Note: the PDK is modified. The flow below ran on IHP SG13G2 with a modified .lib file, in which the cells' delays, pin capacitances and power were randomly rescaled. The results are therefore not those of the original IHP SG13G2. The other PDK files (.lef, .gds, wire RC) are unchanged.

==> src/rtl/dram_cmd_scheduler_if.sv <==
// dram_cmd_scheduler_if
// Request and command bus between a CPU-side requester, the DRAM command
// scheduler and the downstream command logger/PHY stage.
//
// Signals:
//   req_valid / req_ready  request handshake (requester -> scheduler)
//   req_op                 0 read, 1 write, 2 ifetch (read), 3 invalid
//   req_addr               request address
//   req_err                one-cycle pulse when an invalid op is accepted
//   cmd_valid              one-cycle pulse per issued DRAM command
//   cmd_type               0 PRE, 1 ACT, 2 RD, 3 WR
//   cmd_bg / cmd_bank      target bank group / bank
//   cmd_row / cmd_col      row (for ACT) / column (for RD, WR)
//   q_count                occupied request queue entries
//   busy                   queue non-empty or scheduler not idle
//
// Modports:
//   master  the requester / observer side
//   slave   the scheduler side

interface dram_cmd_scheduler_if #(
  parameter int QUEUE_DEPTH = 16,
  parameter int ADDR_W      = 36,
  parameter int NUM_BG      = 4,
  parameter int NUM_BANKS   = 4,
  parameter int COL_LSB     = 10,
  parameter int ROW_LSB     = 18
);

  localparam int BG_W   = $clog2(NUM_BG);
  localparam int BANK_W = $clog2(NUM_BANKS);
  localparam int COL_W  = ROW_LSB - COL_LSB;
  localparam int ROW_W  = ADDR_W - ROW_LSB;
  localparam int CNT_W  = $clog2(QUEUE_DEPTH + 1);

  logic              req_valid;
  logic              req_ready;
  logic [1:0]        req_op;
  logic [ADDR_W-1:0] req_addr;
  logic              req_err;

  logic              cmd_valid;
  logic [1:0]        cmd_type;
  logic [BG_W-1:0]   cmd_bg;
  logic [BANK_W-1:0] cmd_bank;
  logic [ROW_W-1:0]  cmd_row;
  logic [COL_W-1:0]  cmd_col;

  logic [CNT_W-1:0]  q_count;
  logic              busy;

  modport master (
    output req_valid, req_op, req_addr,
    input  req_ready, req_err,
    input  cmd_valid, cmd_type, cmd_bg, cmd_bank, cmd_row, cmd_col,
    input  q_count, busy
  );

  modport slave (
    input  req_valid, req_op, req_addr,
    output req_ready, req_err,
    output cmd_valid, cmd_type, cmd_bg, cmd_bank, cmd_row, cmd_col,
    output q_count, busy
  );

endinterface

==> src/rtl/dram_cmd_scheduler.sv <==
// dram_cmd_scheduler
// In-order DRAM command scheduler. CPU requests are buffered in a circular
// request queue; the head request is turned into PRE/ACT/RD/WR commands
// using an open-page policy, with per-bank open-row tracking and timing
// spacing for tRCD, tRP, tCCD_L, tRTP and tWR (all in controller clocks).
//
// Ports:
//   clk    controller clock, rising edge
//   rst_n  asynchronous active-low reset
//   bus    dram_cmd_scheduler_if.slave: request handshake in, command
//          stream, queue occupancy and busy status out

module dram_cmd_scheduler #(
  parameter int QUEUE_DEPTH = 16,
  parameter int ADDR_W      = 36,
  parameter int NUM_BG      = 4,
  parameter int NUM_BANKS   = 4,
  parameter int BG_LSB      = 6,
  parameter int BANK_LSB    = 8,
  parameter int COL_LSB     = 10,
  parameter int ROW_LSB     = 18,
  parameter int T_RCD       = 48,
  parameter int T_RP        = 48,
  parameter int T_CCD_L     = 16,
  parameter int T_RTP       = 24,
  parameter int T_WR        = 40
) (
  input logic                 clk,
  input logic                 rst_n,
  dram_cmd_scheduler_if.slave bus
);

  localparam int BG_W        = $clog2(NUM_BG);
  localparam int BANK_W      = $clog2(NUM_BANKS);
  localparam int COL_W       = ROW_LSB - COL_LSB;
  localparam int ROW_W       = ADDR_W - ROW_LSB;
  localparam int CNT_W       = $clog2(QUEUE_DEPTH + 1);
  localparam int PTR_W       = (QUEUE_DEPTH > 1) ? $clog2(QUEUE_DEPTH) : 1;
  localparam int NUM_ENTRIES = NUM_BG * NUM_BANKS;
  localparam int IDX_W       = BG_W + BANK_W;

  localparam logic [PTR_W-1:0] LAST_PTR = PTR_W'(QUEUE_DEPTH - 1);
  localparam logic [CNT_W-1:0] FULL_CNT = CNT_W'(QUEUE_DEPTH);

  // The gap counter only needs to reach the longest constraint it guards.
  localparam int GAP_MAX = (T_WR > T_RTP) ? ((T_WR > T_CCD_L) ? T_WR : T_CCD_L)
                                          : ((T_RTP > T_CCD_L) ? T_RTP : T_CCD_L);
  localparam int GAP_W   = $clog2(GAP_MAX + 1);
  localparam logic [GAP_W-1:0] GAP_SAT = GAP_W'(GAP_MAX);

  // The gap is cleared on the RD/WR edge and compared with its value before
  // the candidate edge, so an edge N cycles after the RD/WR sees N-1.
  localparam logic [GAP_W-1:0] WR_THR  = GAP_W'(T_WR - 1);
  localparam logic [GAP_W-1:0] RTP_THR = GAP_W'(T_RTP - 1);
  localparam logic [GAP_W-1:0] CCD_THR = GAP_W'(T_CCD_L - 1);

  // The delay counter is loaded on the issuing edge, the wait state spends
  // one edge observing zero, and the following state issues the command, so
  // loading T-2 places the next command exactly T edges after the first.
  localparam int DLY_MAX = (T_RP > T_RCD) ? T_RP : T_RCD;
  localparam int DLY_W   = $clog2(DLY_MAX + 1);
  localparam logic [DLY_W-1:0] RP_LOAD  = DLY_W'(T_RP - 2);
  localparam logic [DLY_W-1:0] RCD_LOAD = DLY_W'(T_RCD - 2);

  typedef enum logic [2:0] {
    IDLE,
    PRE_WAIT,
    ACT_WAIT,
    ACT,
    RW_DELAY,
    RW_WAIT
  } stateT;

  typedef enum logic [1:0] {
    CMD_PRE = 2'd0,
    CMD_ACT = 2'd1,
    CMD_RD  = 2'd2,
    CMD_WR  = 2'd3
  } cmdT;

  stateT             state;

  logic [1:0]        opMem   [QUEUE_DEPTH];
  logic [ADDR_W-1:0] addrMem [QUEUE_DEPTH];
  logic [PTR_W-1:0]  headPtr;
  logic [PTR_W-1:0]  tailPtr;
  logic [CNT_W-1:0]  qCount;

  logic [NUM_ENTRIES-1:0] bankOpen;
  logic [ROW_W-1:0]       bankRow [NUM_ENTRIES];

  logic [DLY_W-1:0]  dlyCnt;
  logic [GAP_W-1:0]  gap;
  logic              lastWr;

  logic              reqErr;
  logic              cmdValid;
  cmdT               cmdType;
  logic [BG_W-1:0]   cmdBg;
  logic [BANK_W-1:0] cmdBank;
  logic [ROW_W-1:0]  cmdRow;
  logic [COL_W-1:0]  cmdCol;

  logic              reqReady;
  logic              acceptNow;
  logic              pushNow;
  logic              errNow;
  logic              popNow;
  logic              issueNow;
  cmdT               issueType;

  logic [1:0]        headOp;
  logic [ADDR_W-1:0] headAddr;
  logic [BG_W-1:0]   headBg;
  logic [BANK_W-1:0] headBank;
  logic [COL_W-1:0]  headCol;
  logic [ROW_W-1:0]  headRow;
  logic [IDX_W-1:0]  headIdx;
  logic              headIsWrite;
  logic              preGapOk;
  logic              rwGapOk;
  logic              unusedAddrBits;

  function automatic logic [PTR_W-1:0] nextPtr(input logic [PTR_W-1:0] p);
    return (p == LAST_PTR) ? '0 : p + 1'b1;
  endfunction

  // Handshake decode: invalid ops complete the handshake but never enter
  // the queue.
  assign reqReady  = (qCount < FULL_CNT);
  assign acceptNow = bus.req_valid && reqReady;
  assign pushNow   = acceptNow && (bus.req_op != 2'd3);
  assign errNow    = acceptNow && (bus.req_op == 2'd3);

  // Head-of-queue field extraction. Bank groups and banks are powers of two,
  // so bg*NUM_BANKS + bank is simply their concatenation.
  assign headOp      = opMem[headPtr];
  assign headAddr    = addrMem[headPtr];
  assign headBg      = headAddr[BG_LSB +: BG_W];
  assign headBank    = headAddr[BANK_LSB +: BANK_W];
  assign headCol     = headAddr[COL_LSB +: COL_W];
  assign headRow     = headAddr[ROW_LSB +: ROW_W];
  assign headIdx     = {headBg, headBank};
  assign headIsWrite = (headOp == 2'd1);

  // Address bits below the bank-group field select bytes within a burst and
  // play no part in scheduling.
  assign unusedAddrBits = ^headAddr;

  assign preGapOk = lastWr ? (gap >= WR_THR) : (gap >= RTP_THR);
  assign rwGapOk  = (gap >= CCD_THR);

  // Decide whether the current state issues a command on the coming edge.
  // The pop of the head is tied to the RD/WR issue.
  always_comb begin
    issueNow  = 1'b0;
    issueType = CMD_PRE;
    case (state)
      PRE_WAIT: begin
        if (preGapOk) begin
          issueNow  = 1'b1;
          issueType = CMD_PRE;
        end
      end
      ACT: begin
        issueNow  = 1'b1;
        issueType = CMD_ACT;
      end
      RW_WAIT: begin
        if (rwGapOk) begin
          issueNow  = 1'b1;
          issueType = headIsWrite ? CMD_WR : CMD_RD;
        end
      end
      default: begin
      end
    endcase
  end

  assign popNow = (state == RW_WAIT) && rwGapOk;

  // Queue storage needs no reset: entries are only read once the pointers
  // say they have been written.
  always_ff @(posedge clk) begin
    if (pushNow) begin
      opMem[tailPtr]   <= bus.req_op;
      addrMem[tailPtr] <= bus.req_addr;
    end
  end

  // Queue pointers, occupancy and the invalid-request pulse. A push and pop
  // on the same edge leave the occupancy unchanged.
  always_ff @(posedge clk or negedge rst_n) begin
    if (!rst_n) begin
      headPtr <= '0;
      tailPtr <= '0;
      qCount  <= '0;
      reqErr  <= 1'b0;
    end else begin
      reqErr <= errNow;
      if (pushNow) begin
        tailPtr <= nextPtr(tailPtr);
      end
      if (popNow) begin
        headPtr <= nextPtr(headPtr);
      end
      case ({pushNow, popNow})
        2'b10:   qCount <= qCount + 1'b1;
        2'b01:   qCount <= qCount - 1'b1;
        default: begin
        end
      endcase
    end
  end

  // Scheduler FSM with the bank table, timing counters and registered
  // command outputs. The gap counter free-runs to saturation and is cleared
  // by every RD/WR.
  always_ff @(posedge clk or negedge rst_n) begin
    if (!rst_n) begin
      state    <= IDLE;
      bankOpen <= '0;
      for (int i = 0; i < NUM_ENTRIES; i++) begin
        bankRow[i] <= '0;
      end
      dlyCnt   <= '0;
      gap      <= GAP_SAT;
      lastWr   <= 1'b0;
      cmdValid <= 1'b0;
      cmdType  <= CMD_PRE;
      cmdBg    <= '0;
      cmdBank  <= '0;
      cmdRow   <= '0;
      cmdCol   <= '0;
    end else begin
      cmdValid <= issueNow;
      if (issueNow) begin
        cmdType <= issueType;
        cmdBg   <= headBg;
        cmdBank <= headBank;
        cmdRow  <= headRow;
        cmdCol  <= headCol;
      end

      if (gap != GAP_SAT) begin
        gap <= gap + 1'b1;
      end

      case (state)
        IDLE: begin
          if (qCount != '0) begin
            if (!bankOpen[headIdx]) begin
              state <= ACT;
            end else if (bankRow[headIdx] == headRow) begin
              state <= RW_WAIT;
            end else begin
              state <= PRE_WAIT;
            end
          end
        end
        PRE_WAIT: begin
          if (preGapOk) begin
            bankOpen[headIdx] <= 1'b0;
            dlyCnt            <= RP_LOAD;
            state             <= ACT_WAIT;
          end
        end
        ACT_WAIT: begin
          if (dlyCnt == '0) begin
            state <= ACT;
          end else begin
            dlyCnt <= dlyCnt - 1'b1;
          end
        end
        ACT: begin
          bankOpen[headIdx] <= 1'b1;
          bankRow[headIdx]  <= headRow;
          dlyCnt            <= RCD_LOAD;
          state             <= RW_DELAY;
        end
        RW_DELAY: begin
          if (dlyCnt == '0) begin
            state <= RW_WAIT;
          end else begin
            dlyCnt <= dlyCnt - 1'b1;
          end
        end
        RW_WAIT: begin
          if (rwGapOk) begin
            gap    <= '0;
            lastWr <= headIsWrite;
            state  <= IDLE;
          end
        end
        default: state <= IDLE;
      endcase
    end
  end

  assign bus.req_ready = reqReady;
  assign bus.req_err   = reqErr;
  assign bus.cmd_valid = cmdValid;
  assign bus.cmd_type  = cmdType;
  assign bus.cmd_bg    = cmdBg;
  assign bus.cmd_bank  = cmdBank;
  assign bus.cmd_row   = cmdRow;
  assign bus.cmd_col   = cmdCol;
  assign bus.q_count   = qCount;
  assign bus.busy      = (qCount != '0) || (state != IDLE);

endmodule
==> src/flat_wrapper.sv <==
// flat-port wrapper written by rule: the top's interface ports become plain ports
module dram_cmd_scheduler_flat 
#(
  parameter int QUEUE_DEPTH = 16,
  parameter int ADDR_W      = 36,
  parameter int NUM_BG      = 4,
  parameter int NUM_BANKS   = 4,
  parameter int BG_LSB      = 6,
  parameter int BANK_LSB    = 8,
  parameter int COL_LSB     = 10,
  parameter int ROW_LSB     = 18,
  parameter int T_RCD       = 48,
  parameter int T_RP        = 48,
  parameter int T_CCD_L     = 16,
  parameter int T_RTP       = 24,
  parameter int T_WR        = 40
)
  (clk, rst_n, bus_req_valid, bus_req_op, bus_req_addr, bus_req_ready, bus_req_err, bus_cmd_valid, bus_cmd_type, bus_cmd_bg, bus_cmd_bank, bus_cmd_row, bus_cmd_col, bus_q_count, bus_busy);
  dram_cmd_scheduler_if #(.QUEUE_DEPTH(QUEUE_DEPTH), .ADDR_W(ADDR_W), .NUM_BG(NUM_BG), .NUM_BANKS(NUM_BANKS), .COL_LSB(COL_LSB), .ROW_LSB(ROW_LSB)) bus_i ();
  input logic clk;
  input logic rst_n;
  input wire logic [$bits(bus_i.req_valid)-1:0] bus_req_valid;
  input wire logic [$bits(bus_i.req_op)-1:0] bus_req_op;
  input wire logic [$bits(bus_i.req_addr)-1:0] bus_req_addr;
  output wire logic [$bits(bus_i.req_ready)-1:0] bus_req_ready;
  output wire logic [$bits(bus_i.req_err)-1:0] bus_req_err;
  output wire logic [$bits(bus_i.cmd_valid)-1:0] bus_cmd_valid;
  output wire logic [$bits(bus_i.cmd_type)-1:0] bus_cmd_type;
  output wire logic [$bits(bus_i.cmd_bg)-1:0] bus_cmd_bg;
  output wire logic [$bits(bus_i.cmd_bank)-1:0] bus_cmd_bank;
  output wire logic [$bits(bus_i.cmd_row)-1:0] bus_cmd_row;
  output wire logic [$bits(bus_i.cmd_col)-1:0] bus_cmd_col;
  output wire logic [$bits(bus_i.q_count)-1:0] bus_q_count;
  output wire logic [$bits(bus_i.busy)-1:0] bus_busy;
  assign bus_i.req_valid = bus_req_valid;
  assign bus_i.req_op = bus_req_op;
  assign bus_i.req_addr = bus_req_addr;
  assign bus_req_ready = bus_i.req_ready;
  assign bus_req_err = bus_i.req_err;
  assign bus_cmd_valid = bus_i.cmd_valid;
  assign bus_cmd_type = bus_i.cmd_type;
  assign bus_cmd_bg = bus_i.cmd_bg;
  assign bus_cmd_bank = bus_i.cmd_bank;
  assign bus_cmd_row = bus_i.cmd_row;
  assign bus_cmd_col = bus_i.cmd_col;
  assign bus_q_count = bus_i.q_count;
  assign bus_busy = bus_i.busy;
  dram_cmd_scheduler #(.QUEUE_DEPTH(QUEUE_DEPTH), .ADDR_W(ADDR_W), .NUM_BG(NUM_BG), .NUM_BANKS(NUM_BANKS), .BG_LSB(BG_LSB), .BANK_LSB(BANK_LSB), .COL_LSB(COL_LSB), .ROW_LSB(ROW_LSB), .T_RCD(T_RCD), .T_RP(T_RP), .T_CCD_L(T_CCD_L), .T_RTP(T_RTP), .T_WR(T_WR)) u_core (.clk(clk), .rst_n(rst_n), .bus(bus_i));
endmodule
==> config.mk <==
export PLATFORM = ihp-sg13g2
export DESIGN_NAME = dram_cmd_scheduler_flat
export DESIGN_NICKNAME = d
export VERILOG_FILES = /design/src/rtl/dram_cmd_scheduler_if.sv /design/src/rtl/dram_cmd_scheduler.sv /design/src/flat_wrapper.sv
export SDC_FILE = /design/constraint.sdc
export NUM_CORES = 1
export LEC_CHECK = 0
export ABC_CLOCK_PERIOD_IN_PS = 2200
export BUFFER_PORTS_ARGS = -buffer_cell sg13g2_buf_2
export CORE_MARGIN = 22
export CORE_UTILIZATION = 47
export DETAILED_ROUTE_END_ITERATION = 12
export GPL_TIMING_DRIVEN = 0
export LIB_FILES = /design/modified/sg13g2_stdcell_typ_1p20V_25C.lib
export PLACE_DENSITY = 0.65
export SLEW_MARGIN = 20
export SYNTH_ARGS = -nofsm -noshare
export SYNTH_HDL_FRONTEND = slang
export SYNTH_SLANG_ARGS = --single-unit
==> constraint.sdc <==
create_clock -name clk -period 2.2 [get_ports clk]
set_input_delay 0.11 -clock clk [delete_from_list [all_inputs] [get_ports clk]]
set_output_delay 0.11 -clock clk [all_outputs]
set_load 0.01 [all_outputs]
==> ihp-sg13g2_excerpts/config.mk <==
# From ihp-sg13g2/config.mk (excerpt)
# The design's config.mk overrides what is set with ?=.
export DONT_USE_CELLS += \
sg13g2_lgcp_1 \
sg13g2_sighold \
sg13g2_slgcp_1 \
sg13g2_dfrbp_2
export IO_PLACER_V ?= Metal2
export IO_PLACER_H ?= Metal3
export CORE_MARGIN ?= 17.5
export PLACE_DENSITY ?= 0.65
export MIN_ROUTING_LAYER    ?= Metal2
export MAX_ROUTING_LAYER    ?= Metal5
==> ihp-sg13g2_excerpts/tech.lef <==
# From ihp-sg13g2/lef/sg13g2_tech.lef (excerpt)
LAYER Metal2
  TYPE ROUTING ;
  DIRECTION VERTICAL ;
  PITCH 0.48 ;
  WIDTH 0.20 ;
END Metal2
LAYER Metal3
  TYPE ROUTING ;
  DIRECTION HORIZONTAL ;
  PITCH 0.42 ;
  WIDTH 0.20 ;
END Metal3
LAYER Metal4
  TYPE ROUTING ;
  DIRECTION VERTICAL ;
  PITCH 0.48 ;
  WIDTH 0.20 ;
END Metal4
LAYER Metal5
  TYPE ROUTING ;
  DIRECTION HORIZONTAL ;
  PITCH 0.42 ;
  WIDTH 0.20 ;
END Metal5
# From ihp-sg13g2/lef/sg13g2_stdcell.lef (excerpt)
SITE CoreSite
  CLASS CORE ;
  SIZE 0.48 BY 3.78 ;
END CoreSite
==> ihp-sg13g2_excerpts/setRC.tcl <==
# From ihp-sg13g2/setRC.tcl (excerpt)
# kohm/um and pF/um, for estimates until the routed wires are extracted.
set_layer_rc -layer Metal2 -resistance 2.53519E-03 -capacitance 1.69121E-04
set_layer_rc -layer Metal3 -resistance 1.54329E-03 -capacitance 1.82832E-04
set_layer_rc -layer Metal4 -resistance 6.31424E-04 -capacitance 1.66454E-04
set_layer_rc -layer Metal5 -resistance 6.84051E-04 -capacitance 8.57431E-05
set_wire_rc -signal -resistance 2.07259E-03 -capacitance 1.73072E-04
set_wire_rc -clock -resistance 2.48603E-03 -capacitance 1.44812E-04
==> ihp-sg13g2_excerpts/modified/cells.lib <==
/* modified .lib (not the original values) */
/* Excerpt of the modified library that the flow read. Cells: for some kinds of gate, the type with
   the most instances after synthesis of run 1. It also covers part of the worst setup path after
   synthesis of run 1. Some of that path's arcs have their delay table, with only the index points
   near the path's slews and loads. Of an arc's conditions, only those that set its delay on the
   path are kept. The other tables are samples, cut to their first index points. Everything else is
   left out. */
/* /design/modified/sg13g2_stdcell_typ_1p20V_25C.lib (modified) */
library (sg13g2_stdcell_typ_1p20V_25C) {
  delay_model : table_lookup;
  capacitive_load_unit (1,pf);
  leakage_power_unit : "1pW";
  time_unit : "1ns";
  voltage_unit : "1V";
  input_threshold_pct_fall : 50;
  input_threshold_pct_rise : 50;
  nom_voltage : 1.2;
  output_threshold_pct_fall : 50;
  output_threshold_pct_rise : 50;
  slew_lower_threshold_pct_fall : 20;
  slew_lower_threshold_pct_rise : 20;
  slew_upper_threshold_pct_fall : 80;
  slew_upper_threshold_pct_rise : 80;
  power_lut_template (POWER_7x7ds1) {
    variable_1 : input_transition_time;
    variable_2 : total_output_net_capacitance;
  }
  lu_table_template (TIMING_DELAY_7x7ds1) {
    variable_1 : input_net_transition;
    variable_2 : total_output_net_capacitance;
  }
  power_lut_template (passive_POWER_7x1ds1) {
    variable_1 : input_transition_time;
  }
  cell (sg13g2_a221oi_1) {
    area : 14.5152;
    pin (Y) {
      direction : "output";
      function : "!((A1*A2)+(B1*B2)+C1)";
      timing () {
        related_pin : "A2";
        timing_sense : negative_unate;
        timing_type : combinational;
        when : "(A1 * B1 * !B2 * !C1)";
        cell_rise (TIMING_DELAY_7x7ds1) {
          index_1 ("0.0186, 0.0966");
          index_2 ("0.001, 0.0234");
          values ( \
            "0.113876, 0.305548", \
            "0.142932, 0.335811" \
          );
        }
      }
    }
    pin (A1) {
      direction : "input";
      capacitance : 0.00225458;
    }
    pin (A2) {
      direction : "input";
      capacitance : 0.00228188;
    }
    pin (B1) {
      direction : "input";
      capacitance : 0.00222264;
    }
    pin (B2) {
      direction : "input";
      capacitance : 0.00229565;
    }
    pin (C1) {
      direction : "input";
      capacitance : 0.00217048;
    }
  }
  cell (sg13g2_a22oi_1) {
    area : 10.8486;
    cell_leakage_power : 138.865;
    pin (Y) {
      direction : "output";
      function : "!((A1*A2)+(B1*B2))";
    }
    pin (A1) {
      direction : "input";
      capacitance : 0.00235874;
    }
    pin (A2) {
      direction : "input";
      capacitance : 0.00235272;
    }
    pin (B1) {
      direction : "input";
      capacitance : 0.00230878;
    }
    pin (B2) {
      direction : "input";
      capacitance : 0.0022917;
    }
  }
  cell (sg13g2_and2_1) {
    area : 9.072;
    cell_leakage_power : 189.902;
    pin (X) {
      direction : "output";
      function : "(A*B)";
      timing () {
        related_pin : "A";
        timing_sense : positive_unate;
        timing_type : combinational;
        cell_rise (TIMING_DELAY_7x7ds1) {
          index_1 ("0.0186, 0.0966, 0.174");
          index_2 ("0.001, 0.0234");
          values ( \
            "0.053701, 0.109416", \
            "0.0797746, 0.136278", \
            "0.0968849, 0.154058" \
          );
        }
      }
    }
    pin (A) {
      direction : "input";
      capacitance : 0.00233916;
    }
    pin (B) {
      direction : "input";
      capacitance : 0.00233323;
    }
  }
  cell (sg13g2_buf_1) {
    area : 7.2576;
    cell_leakage_power : 140.103;
    pin (X) {
      direction : "output";
      function : "A";
      internal_power () {
        related_pin : "A";
        rise_power (POWER_7x7ds1) {
          index_1 ("0.0186, 0.0966");
          index_2 ("0.001, 0.0234");
          values ( \
            "0.00462868, 0.00496078", \
            "0.00440887, 0.00468108" \
          );
        }
      }
    }
    pin (A) {
      direction : "input";
      capacitance : 0.00190125;
    }
  }
  cell (sg13g2_buf_16) {
    area : 45.36;
    pin (X) {
      direction : "output";
      function : "A";
      timing () {
        related_pin : "A";
        timing_sense : positive_unate;
        timing_type : combinational;
        cell_rise (TIMING_DELAY_7x7ds1) {
          index_1 ("0.0186, 0.0966, 0.174");
          index_2 ("0.001, 0.3744");
          values ( \
            "0.0542905, 0.126044", \
            "0.0908017, 0.163713", \
            "0.114485, 0.189352" \
          );
        }
      }
    }
    pin (A) {
      direction : "input";
      capacitance : 0.0143219;
    }
  }
  cell (sg13g2_dfrbpq_1) {
    area : 48.9888;
    cell_leakage_power : 1072.08;
    pin (Q) {
      direction : "output";
      function : "IQ";
      timing () {
        related_pin : "CLK";
        timing_sense : non_unate;
        timing_type : rising_edge;
        cell_rise (TIMING_DELAY_7x7ds1) {
          index_1 ("0.0186, 0.0966");
          index_2 ("0.001, 0.0234");
          values ( \
            "0.104729, 0.148443", \
            "0.129902, 0.174" \
          );
        }
      }
    }
    pin (CLK) {
      direction : "input";
      capacitance : 0.00185569;
      internal_power () {
        rise_power (passive_POWER_7x1ds1) {
          index_1 ("0.0186, 0.0966");
          values ( \
            "0.0127038, 0.0122596" \
          );
        }
      }
    }
    pin (D) {
      direction : "input";
      capacitance : 0.000951145;
    }
    pin (RESET_B) {
      direction : "input";
      capacitance : 0.00340806;
    }
    ff (IQ,IQN) {
      clear : "RESET_B'";
      clocked_on : "CLK";
      next_state : "D";
    }
  }
  cell (sg13g2_inv_1) {
    area : 5.4432;
    cell_leakage_power : 72.4537;
    pin (Y) {
      direction : "output";
      function : "!(A)";
      timing () {
        related_pin : "A";
        timing_sense : negative_unate;
        timing_type : combinational;
        cell_rise (TIMING_DELAY_7x7ds1) {
          index_1 ("0.0186, 0.0966, 0.174");
          index_2 ("0.001, 0.0234, 0.039");
          values ( \
            "0.0183026, 0.0755582, 0.114042", \
            "0.0354517, 0.113367, 0.153384", \
            "0.0440188, 0.143317, 0.188001" \
          );
        }
      }
    }
    pin (A) {
      direction : "input";
      capacitance : 0.00217926;
    }
  }
  cell (sg13g2_mux2_1) {
    area : 18.144;
    cell_leakage_power : 428.63;
    pin (X) {
      direction : "output";
      function : "(!S*A0)+(S*A1)";
      timing () {
        related_pin : "A1";
        timing_sense : positive_unate;
        timing_type : combinational;
        cell_fall (TIMING_DELAY_7x7ds1) {
          index_1 ("0.0186, 0.0966, 0.174");
          index_2 ("0.001, 0.0234");
          values ( \
            "0.109603, 0.194098", \
            "0.145403, 0.231014", \
            "0.17255, 0.260562" \
          );
        }
      }
      internal_power () {
        related_pin : "S";
        rise_power (POWER_7x7ds1) {
          index_1 ("0.0186, 0.0966");
          index_2 ("0.001, 0.0234");
          values ( \
            "0.00789679, 0.00822791", \
            "0.00781732, 0.00813166" \
          );
        }
      }
    }
    pin (A0) {
      direction : "input";
      capacitance : 0.00191858;
    }
    pin (A1) {
      direction : "input";
      capacitance : 0.00199038;
    }
    pin (S) {
      direction : "input";
      capacitance : 0.00348471;
    }
  }
  cell (sg13g2_nand2_1) {
    area : 7.2576;
    cell_leakage_power : 95.0574;
    pin (Y) {
      direction : "output";
      function : "!(A*B)";
    }
    pin (A) {
      direction : "input";
      capacitance : 0.00277049;
    }
    pin (B) {
      direction : "input";
      capacitance : 0.002859;
    }
  }
  cell (sg13g2_nand4_1) {
    area : 10.8864;
    pin (Y) {
      direction : "output";
      function : "!(A*B*C*D)";
      timing () {
        related_pin : "C";
        timing_sense : negative_unate;
        timing_type : combinational;
        cell_fall (TIMING_DELAY_7x7ds1) {
          index_1 ("0.0186, 0.0966, 0.174");
          index_2 ("0.001, 0.0234, 0.039");
          values ( \
            "0.0839411, 0.272541, 0.402398", \
            "0.11113, 0.304328, 0.434628", \
            "0.130129, 0.33196, 0.462995" \
          );
        }
      }
    }
    pin (A) {
      direction : "input";
      capacitance : 0.00275619;
    }
    pin (B) {
      direction : "input";
      capacitance : 0.00288993;
    }
    pin (C) {
      direction : "input";
      capacitance : 0.00290791;
    }
    pin (D) {
      direction : "input";
      capacitance : 0.00287937;
    }
  }
  cell (sg13g2_nor2_1) {
    area : 7.2576;
    cell_leakage_power : 98.679;
    pin (Y) {
      direction : "output";
      function : "!(A+B)";
    }
    pin (A) {
      direction : "input";
      capacitance : 0.00218929;
    }
    pin (B) {
      direction : "input";
      capacitance : 0.00210172;
    }
  }
  cell (sg13g2_nor4_1) {
    area : 10.8864;
    pin (Y) {
      direction : "output";
      function : "!(A+B+C+D)";
      timing () {
        related_pin : "C";
        timing_sense : negative_unate;
        timing_type : combinational;
        cell_rise (TIMING_DELAY_7x7ds1) {
          index_1 ("0.0186, 0.0966");
          index_2 ("0.001, 0.0234");
          values ( \
            "0.065413, 0.244247", \
            "0.0814492, 0.261559" \
          );
        }
      }
    }
    pin (A) {
      direction : "input";
      capacitance : 0.00215046;
    }
    pin (B) {
      direction : "input";
      capacitance : 0.00216216;
    }
    pin (C) {
      direction : "input";
      capacitance : 0.00214008;
    }
    pin (D) {
      direction : "input";
      capacitance : 0.00203946;
    }
  }
  cell (sg13g2_o21ai_1) {
    area : 9.072;
    cell_leakage_power : 187.427;
    pin (Y) {
      direction : "output";
      function : "!((A1+A2)*B1)";
      timing () {
        related_pin : "A2";
        timing_sense : negative_unate;
        timing_type : combinational;
        cell_rise (TIMING_DELAY_7x7ds1) {
          index_1 ("0.0186, 0.0966");
          index_2 ("0.001, 0.0234");
          values ( \
            "0.0538051, 0.199055", \
            "0.0808656, 0.231833" \
          );
        }
      }
    }
    pin (A1) {
      direction : "input";
      capacitance : 0.00323669;
    }
    pin (A2) {
      direction : "input";
      capacitance : 0.00320698;
    }
    pin (B1) {
      direction : "input";
      capacitance : 0.00308124;
    }
  }
  cell (sg13g2_or2_1) {
    area : 9.072;
    cell_leakage_power : 226.343;
    pin (X) {
      direction : "output";
      function : "(A+B)";
      timing () {
        related_pin : "A";
        timing_sense : positive_unate;
        timing_type : combinational;
        cell_rise (TIMING_DELAY_7x7ds1) {
          index_1 ("0.0186, 0.0966");
          index_2 ("0.001, 0.0234");
          values ( \
            "0.0569304, 0.123564", \
            "0.0944657, 0.161628" \
          );
        }
      }
    }
    pin (A) {
      direction : "input";
      capacitance : 0.00180219;
    }
    pin (B) {
      direction : "input";
      capacitance : 0.0016769;
    }
  }
  cell (sg13g2_tiehi) {
    area : 7.2576;
    cell_leakage_power : 112.648;
    pin (L_HI) {
      direction : "output";
      function : "1";
    }
  }
  cell (sg13g2_xnor2_1) {
    area : 14.5152;
    cell_leakage_power : 222.034;
    pin (Y) {
      direction : "output";
      function : "!(A^B)";
    }
    pin (A) {
      direction : "input";
      capacitance : 0.00404769;
    }
    pin (B) {
      direction : "input";
      capacitance : 0.00366358;
    }
  }
  cell (sg13g2_xor2_1) {
    area : 14.5152;
    pin (X) {
      direction : "output";
      function : "(A^B)";
      timing () {
        related_pin : "B";
        timing_sense : positive_unate;
        timing_type : combinational;
        when : "!A";
        cell_fall (TIMING_DELAY_7x7ds1) {
          index_1 ("0.0186, 0.0966, 0.174");
          index_2 ("0.001, 0.0234, 0.039");
          values ( \
            "0.0550559, 0.0964757, 0.120406", \
            "0.076281, 0.118683, 0.142818", \
            "0.0907344, 0.134203, 0.158627" \
          );
        }
      }
    }
    pin (A) {
      direction : "input";
      capacitance : 0.00413659;
    }
    pin (B) {
      direction : "input";
      capacitance : 0.00369764;
    }
  }
}
Results with the modified .lib:
Cells and area after synthesis of run 1, for the excerpt's cell types
Instances and area
  dfrbpq_1: number 879, area 43061.2 um^2
  mux2_1: number 830, area 15059.5 um^2
  buf_1: number 167, area 1212.0 um^2
  nor2_1: number 44, area 319.3 um^2
  nand2_1: number 41, area 297.6 um^2
  a22oi_1: number 35, area 379.7 um^2
  o21ai_1: number 33, area 299.4 um^2
  xnor2_1: number 15, area 217.7 um^2
  xor2_1: number 13, area 188.7 um^2
  and2_1: number 11, area 99.8 um^2
  or2_1: number 8, area 72.6 um^2
  inv_1: number 8, area 43.5 um^2
  nor4_1: number 6, area 65.3 um^2
  nand4_1: number 4, area 43.5 um^2
  buf_16: number 3, area 136.1 um^2
  a221oi_1: number 2, area 29.0 um^2
  tiehi: number 1, area 7.3 um^2
  other types (17): number 467, area 11610.3 um^2
  all cells: number 2567, area 73142.6 um^2

Slew, load and delay along the worst setup path after synthesis of run 1
OpenSTA, ideal clock, no wires.
Start of the path
  path type: reg2reg
  clock arrival at the launching flip-flop: 0.0000 ns
Arc by arc
  dfrbpq_1: arc CLK to Q, edge in and out rise to rise, input transition 0.0000 ns, output load 0.0146 pF, cell delay 0.1251 ns
  buf_16: arc A to X, edge in and out rise to rise, input transition 0.0464 ns, output load 0.0409 pF, cell delay 0.0750 ns
  mux4_1: arc S0 to X, edge in and out rise to fall, input transition 0.0246 ns, output load 0.0038 pF, cell delay 0.2352 ns
  mux2_1: arc A1 to X, edge in and out fall to fall, input transition 0.0464 ns, output load 0.0022 pF, cell delay 0.1271 ns
  a221oi_1: arc A2 to Y, edge in and out fall to rise, input transition 0.0381 ns, output load 0.0073 pF, cell delay 0.1753 ns
  buf_8: arc A to X, edge in and out rise to rise, input transition 0.1536 ns, output load 0.0558 pF, cell delay 0.1300 ns
  mux4_1: arc S0 to X, edge in and out rise to fall, input transition 0.0448 ns, output load 0.0019 pF, cell delay 0.2390 ns
  mux4_1: arc A3 to X, edge in and out fall to fall, input transition 0.0399 ns, output load 0.0036 pF, cell delay 0.2142 ns
  xor2_1: arc B to X, edge in and out fall to fall, input transition 0.0458 ns, output load 0.0021 pF, cell delay 0.0646 ns
  nor4_1: arc C to Y, edge in and out fall to rise, input transition 0.0265 ns, output load 0.0030 pF, cell delay 0.0831 ns
  nand4_1: arc C to Y, edge in and out rise to fall, input transition 0.0764 ns, output load 0.0030 pF, cell delay 0.1215 ns
  o21ai_1: arc A2 to Y, edge in and out fall to rise, input transition 0.0803 ns, output load 0.0009 pF, cell delay 0.0748 ns
At the end point
  arrival time: 1.6648 ns
  data required time: 2.1156 ns
  path slack: 0.4508 ns

Results with the modified .lib:
==> reports/results.tsv, run 1 <==
metric	value	unit
Non-Filler Cell Area, Final	88400	sq um
cells on worst reg2reg path	16	
Max Slew Vio Count	0	
R2R Setup Slk	-0.18	ns
GP Congestion	0.4652	
post-synth top area cell	dfrbpq_1	
Reg area	43060	sq um
critical register-to-register path startpoint	u_core.headPtr[0]	
Remaining DRCs	0	
Die Area	192300	sq um
Die X	438.5	um
Main synth FF type	dfrbpq_1	
f_max	420.0	MHz
clock buffer depth	3	
DP HPWL	123.0	mm
Routed Antenna Nets	0	
vias in the first global route	26265	
WL/cell	45.57	um
Setup-failing EPs final	25	
RSZ-0062 raised after global routing	true	
Vias	24033	
Well Taps	0	
Setup WS post-layout	-0.1808	ns
Req. time, crit path	2.42	ns
PwrDens	598.1	nW/um^2
max cap viols	0	
Min-Delay Path Class	in -> reg	
Cell Area, Placed	79270	sq um
leading cell type in the layout, fill and taps excluded	dfrbpq_1	
ant diodes	0	
CP endpoint	u_core.state[2]	
largest net degree at the start of global routing	17	
area grow syn2layout	20.86	%
share of cells above drive strength 1	0.1360	
first-pass iteration count of the detailed router	5	
DRT iter0 DRCs	1293	
most frequent cells in the layout	dfrbpq_1, mux2_1, tiehi	
Power Total	52.87	mW
CP Class	reg -> reg	
FF+latch count, synth	879	
Setup Skew	0.01231	ns
Initial Utilization	0.4721	
max-fanout violation count	1	
Final Non-Filler Cells	3581	
CTS tree	done	
grt total ovfl	0	
final WL	163.2	mm
Tcrit/Tclk final	1.082	
clk sinks	879	
latest clock arrival within the worst-skew pair	0.33	ns
Final Critical Period	2.381	ns
R2R Path End	u_core.state[2]	
synth warn	1	
CP Launch Point	u_core.headPtr[0]	
total negative slack	-1.104	ns
Rows	104	
Yosys top cell area share	0.5887	
status	complete, but fails checks	
Multi-input gate area	26950	sq um
Fin. Hold Viols	0	
FILL cells	7290	
Port Buf Inserts	43	
placed cells	3401	
Die Y	438.5	um
Root Buffer	buf_16	
Pleak	9243	nW
number of vias per cell	6.711	
Mapped Cells	2567	
GRT Total Usage	0.1093	
crit path launch type	flip-flop	
initial antenna violation count	0	
Netlist Area Pre-Place	73140	sq um
CTS clk-pin slew, worst paths	0.02	ns
total CTS buffers	127	
first-pass GRT wire length	232.3	mm
final net count	3621	
num ports	82	
Yosys cell types	34	
max_slew headroom	0.8399	
sequential area share after synthesis	0.5887	
Core Util, Final	0.5706	
worst slew pin tran	0.4015	ns
worst endpoint data arrival time	2.60	ns
htree depth	4	
syn avg cell area	28.49	sq um
core box area	154900	sq um
Synth area leaders	dfrbpq_1, mux2_1, mux4_1	
worst-path fanout max	8	
failing checks	fanout limit, setup timing	
crit path capture type	flip-flop	
Worst IR Drop VDD	0.007822	V
## Yosys cell counts, types with 13 or more instances
master	number
buf_8	20
buf_2	72
nand3_1	18
nor2_1	44
nand2_1	41
mux2_1	830
xor2_1	13
o21ai_1	33
mux4_1	232
xnor2_1	15
buf_4	45
buf_1	167
nand2b_1	22
a22oi_1	35
dfrbpq_1	879
a21oi_1	13
## critical path, cell delays in order (launching register included)
cell and delay (ns):
dfrbpq_1 0.12, buf_8 0.08, buf_8 0.08, buf_16 0.07
inv_2 0.03, buf_4 0.08, mux4_1 0.33, buf_8 0.13
buf_4 0.11, buf_2 0.18, mux4_1 0.20, a22oi_1 0.13
nand2_2 0.12, xor2_1 0.11, nor4_2 0.18, nand4_1 0.22
o21ai_1 0.14
## metal layers
| metal | wire, um | global-route usage |
|---|---|---|
| Metal3 | 75320 | 0.1838 |
| Metal5 | 52 | 0 |
| Metal4 | 4081 | 0.002147 |
| Metal2 | 83720 | 0.2584 |
## report_power, final
group	switching (mW)	total [mW]	internal (mW)
logic	3.60	9.07	5.46
clock network	3.87	10.8	6.88
registers	1.23	33.0	31.8
total	8.71	52.9	44.1
## cell families after synthesis
family	synth area share
AO/OA/AOI/OAI	0.01216
XOR/XNOR	0.005557
buffers and inverters	0.04358
flip-flops	0.5887
multiplexers	0.3267
other	0.00009923
AND/OR/NAND/NOR	0.02312
## worst min-delay path by stage
| stage | from | endpoint | slack [ns] | cells after the start |
|---|---|---|---|---|
| after floorplan | rst_n | u_core.bankOpen[0] | 0.17 | 0 |
| after global placement | u_core.bus.q_count[3] | u_core.bus.q_count[3] | 0.18 | 1 |
| after detailed placement | u_core.bus.q_count[3] | u_core.bus.q_count[3] | 0.19 | 1 |
| after CTS | bus_req_addr[16] | u_core.addrMem[1][16] | 0.002 | 2 |
| after global routing | bus_req_addr[15] | u_core.addrMem[4][15] | 0.006 | 2 |
| final | bus_req_addr[33] | u_core.addrMem[12][33] | 0.06 | 2 |
## sequential cells by signal (all words and copies together), names as in the netlist, 2 cells and up
signal	count
u_core.tailPtr	4
u_core.opMem	32
u_core.headPtr	4
u_core.bus.cmd_bank	2
u_core.addrMem	480
u_core.bus.cmd_row	18
u_core.bus.q_count	5
u_core.bus.cmd_type	2
u_core.bus.cmd_col	8
u_core.gap	6
u_core.bankOpen	16
u_core.bus.cmd_bg	2
u_core.dlyCnt	6
u_core.state	3
u_core.bankRow	288
## through the flow
step                setup slack [ns]  hold slack [ns]
finish                       -0.1808          0.06082
global route                 -0.2828         0.005631
CTS                          -0.1924         0.001929
detailed placement            -1.879           0.1857
global placement              -1.205           0.1825
floorplan                     0.4508           0.1750
## final cells by class
type	count	share of cell area
buffer	303	0.04165
clock buffer	130	0.06628
inverter	10	0.0006979
multi-input combinational	1370	0.3048
sequential	879	0.4871
tie	512	0.04204
timing repair buffer	377	0.05737
## timing repair
action | CTS | global route
gates resized for setup | 325 | 98
setup buffers | 17 | 15
pin swaps | 13 | 13
hold buffers | 21 | 1
hold endpoints to repair | 50 | 1
endpoints found under the setup margin | 591 | 511
Note: power is estimated with default switching activity, not from simulation.
==> run 2, diff against run 1 <==
- ABC_CLOCK_PERIOD_IN_PS: 2200 -> 2700
- GPL_TIMING_DRIVEN: 0 -> 1
- clock period: 2.2 -> 2.7 ns (I/O delays scaled with it)
Results with the modified .lib:
==> reports/results.tsv, run 2 (synthesis gave the netlist of run 1 again) <==
metric	value	unit	change
status	complete, but fails checks		unchanged
failing checks	fanout limit		was fanout limit, setup timing
Rows	104		unchanged
CTS clk-pin slew, worst paths	0.02	ns	about the same
most frequent cells in the layout	dfrbpq_1, mux2_1, tiehi		unchanged
max FFs per register	480		unchanged
crit path capture type	flip-flop		unchanged
combinational share of power	0.146		was 0.172
core box area	154900	sq um	unchanged
Pleak	9618	nW	was 9243 nW
DP HPWL	101.8	mm	was 123.0 mm
Req. time, crit path	2.94	ns	was 2.42 ns
max_slew headroom	0.6749		was 0.8399
Worst IR Drop VDD	0.006810	V	was 0.007822 V
Sw Ratio	0.1555		was 0.1648
sequential share of power	0.645		was 0.625
vias in the first global route	25516		was 26265
total negative slack	0	ns	was -1.104 ns
Vias	22812		was 24033
worst endpoint data arrival time	2.76	ns	was 2.60 ns
Clock power frac	0.209		was 0.204
largest net degree at the start of global routing	17		unchanged
registers with the most flip-flops	u_core.addrMem x480, u_core.bankRow x288, u_core.opMem x32		unchanged
Int Power	35.27	mW	was 44.15 mW
f_max	396.4	MHz	was 420.0 MHz
htree depth	4		unchanged
Power Total	41.78	mW	was 52.87 mW
Setup WS post-layout	0.1774	ns	was -0.1808 ns
PwrDens	497.9	nW/um^2	was 598.1 nW/um^2
max-fanout violation count	1		unchanged
Core Util, Final	0.5416		was 0.5706
Die Y	438.5	um	unchanged
max cap viols	0		unchanged
Die X	438.5	um	unchanged
Metal4 WL	1.717	mm	was 4.081 mm
Fin. Hold Viols	0		unchanged
Setup Skew	0.008875	ns	was 0.01231 ns
num ports	82		unchanged
leading cell type in the layout, fill and taps excluded	dfrbpq_1		unchanged
Tcrit/Tclk final	0.9343		was 1.082
worst slew pin tran	0.8152	ns	was 0.4015 ns
Final Critical Period	2.523	ns	was 2.381 ns
ant diodes	0		unchanged
Root Buffer	buf_16		unchanged
share of cells above drive strength 1	0.07493		was 0.1360
grt total ovfl	0		unchanged
Max Slew Vio Count	0		unchanged
GRT Total Usage	0.09286		was 0.1093
clk sinks	879		unchanged
Most flops, register	u_core.addrMem		unchanged
CTS tree	done		unchanged
area grow syn2layout	14.71	%	was 20.86%
worst-path fanout max	8		unchanged
Routed Antenna Nets	0		unchanged
crit path launch type	flip-flop		unchanged
RSZ-0062 raised after global routing	false		was true
pre-CTS setup slack	0.1705	ns	was -1.879 ns
clock buffer depth	3		unchanged
Switch Pwr	6.497	mW	was 8.712 mW
Well Taps	0		unchanged
WL/cell	40.23	um	was 45.57 um
GP Congestion	0.4686		was 0.4652
first-pass iteration count of the detailed router	5		unchanged
final net count	3470		was 3621
CP Class	reg -> reg		unchanged
postcts setup bufs	0		was 17
Port Buf Inserts	75		was 43
total CTS buffers	127		unchanged
latest clock arrival within the worst-skew pair	0.33	ns	about the same
routed length on Metal2	73.29	mm	was 83.72 mm
Remaining DRCs	0		unchanged
Die Area	192300	sq um	unchanged
Initial Utilization	0.4721		unchanged
DRT iter0 DRCs	937		was 1293
Metal3 wire length	62.95	mm	was 75.32 mm
first-pass GRT wire length	204.9	mm	was 232.3 mm
max layer used	Metal5		unchanged
final WL	138.0	mm	was 163.2 mm
number of vias per cell	6.651		was 6.711
Min-Delay Path Class	in -> reg		unchanged
Setup-failing EPs final	0		was 25
initial antenna violation count	0		unchanged
-- run 2: cell count changes in the layout (fill, tap and decap cells not counted), sizes merged --
cell,change
buf,-157
dlygate4sd3,+6
-- run 2: what timing repair did --
action / in CTS / in global routing
hold buffers: 28 / 0
resized for setup: 0 / 1
endpoints found under the hold margin: 84 / 0
endpoints found under the setup margin: 0 / 14
-- run 2: cell type report --
cell class	instances	area [sq um]
Sequential cell	879	43060
Fill cell	7610	71020
Timing Repair Buffer	529	4316
Tie cell	512	3716
Inverter	10	61.69
Multi-Input combinational cell	1370	26890
Clock buffer	130	5859
-- run 2: through the flow --
| stage | cell area [sq um] | std cells | hold WS (ns) |
|---|---|---|---|
| after floorplan | 76850 | 3078 | 0.1863 |
| after global placement | 77590 | 3272 | 0.1762 |
| after detailed placement | 77590 | 3272 | 0.1846 |
| after CTS | 83900 | 3430 | 0.01682 |
| after global routing | 83910 | 3430 | 0.01720 |
| final | 83910 | 3430 | 0.07704 |
-- run 2: critical path, stage by stage, from the launching register on --
cell and delay [ns]:
dfrbpq_1 0.21, buf_2 0.15, buf_1 0.18, mux4_1 0.22, mux4_1 0.34, nor2b_1 0.28
buf_2 0.18, buf_1 0.16, and2_1 0.25, buf_2 0.23, mux2_1 0.22
-- run 2: power groups by stage --
stage | clock [mW] | sequential [mW] | combinational [mW]
5_1_grt | 9.22 | 27.2 | 6.62
3_3_place_gp | 0 | 26.9 | 5.91
3_5_place_dp | 0 | 27.1 | 6.06
6_report | 8.73 | 26.9 | 6.12
2_1_floorplan | 0 | 26.6 | 4.76
4_1_cts | 8.78 | 27.0 | 6.14
-- run 2: final timing paths --
check / startpoint / end / slack, ns / cells past startpoint
min reg2reg: u_core.gap[0] / u_core.gap[0] / 0.19 / 1
max in group asynchronous: rst_n / u_core.bankRow[28] / 1.29 / 7
min in group asynchronous: rst_n / u_core.bankRow[147] / 0.37 / 2
max: u_core.headPtr[0] / u_core.bankRow[165] / 0.18 / 10
max reg2reg: u_core.headPtr[0] / u_core.bankRow[165] / 0.18 / 10
min: bus_req_addr[19] / u_core.addrMem[12][19] / 0.08 / 2
-- run 2: metal layers --
metal | global-route usage | vias to the layer above
Metal1 | - | 11559
Metal2 | 0.2224 | 11000
Metal3 | 0.1548 | 245
Metal4 | 0.0005477 | 8
Metal5 | 0 | -
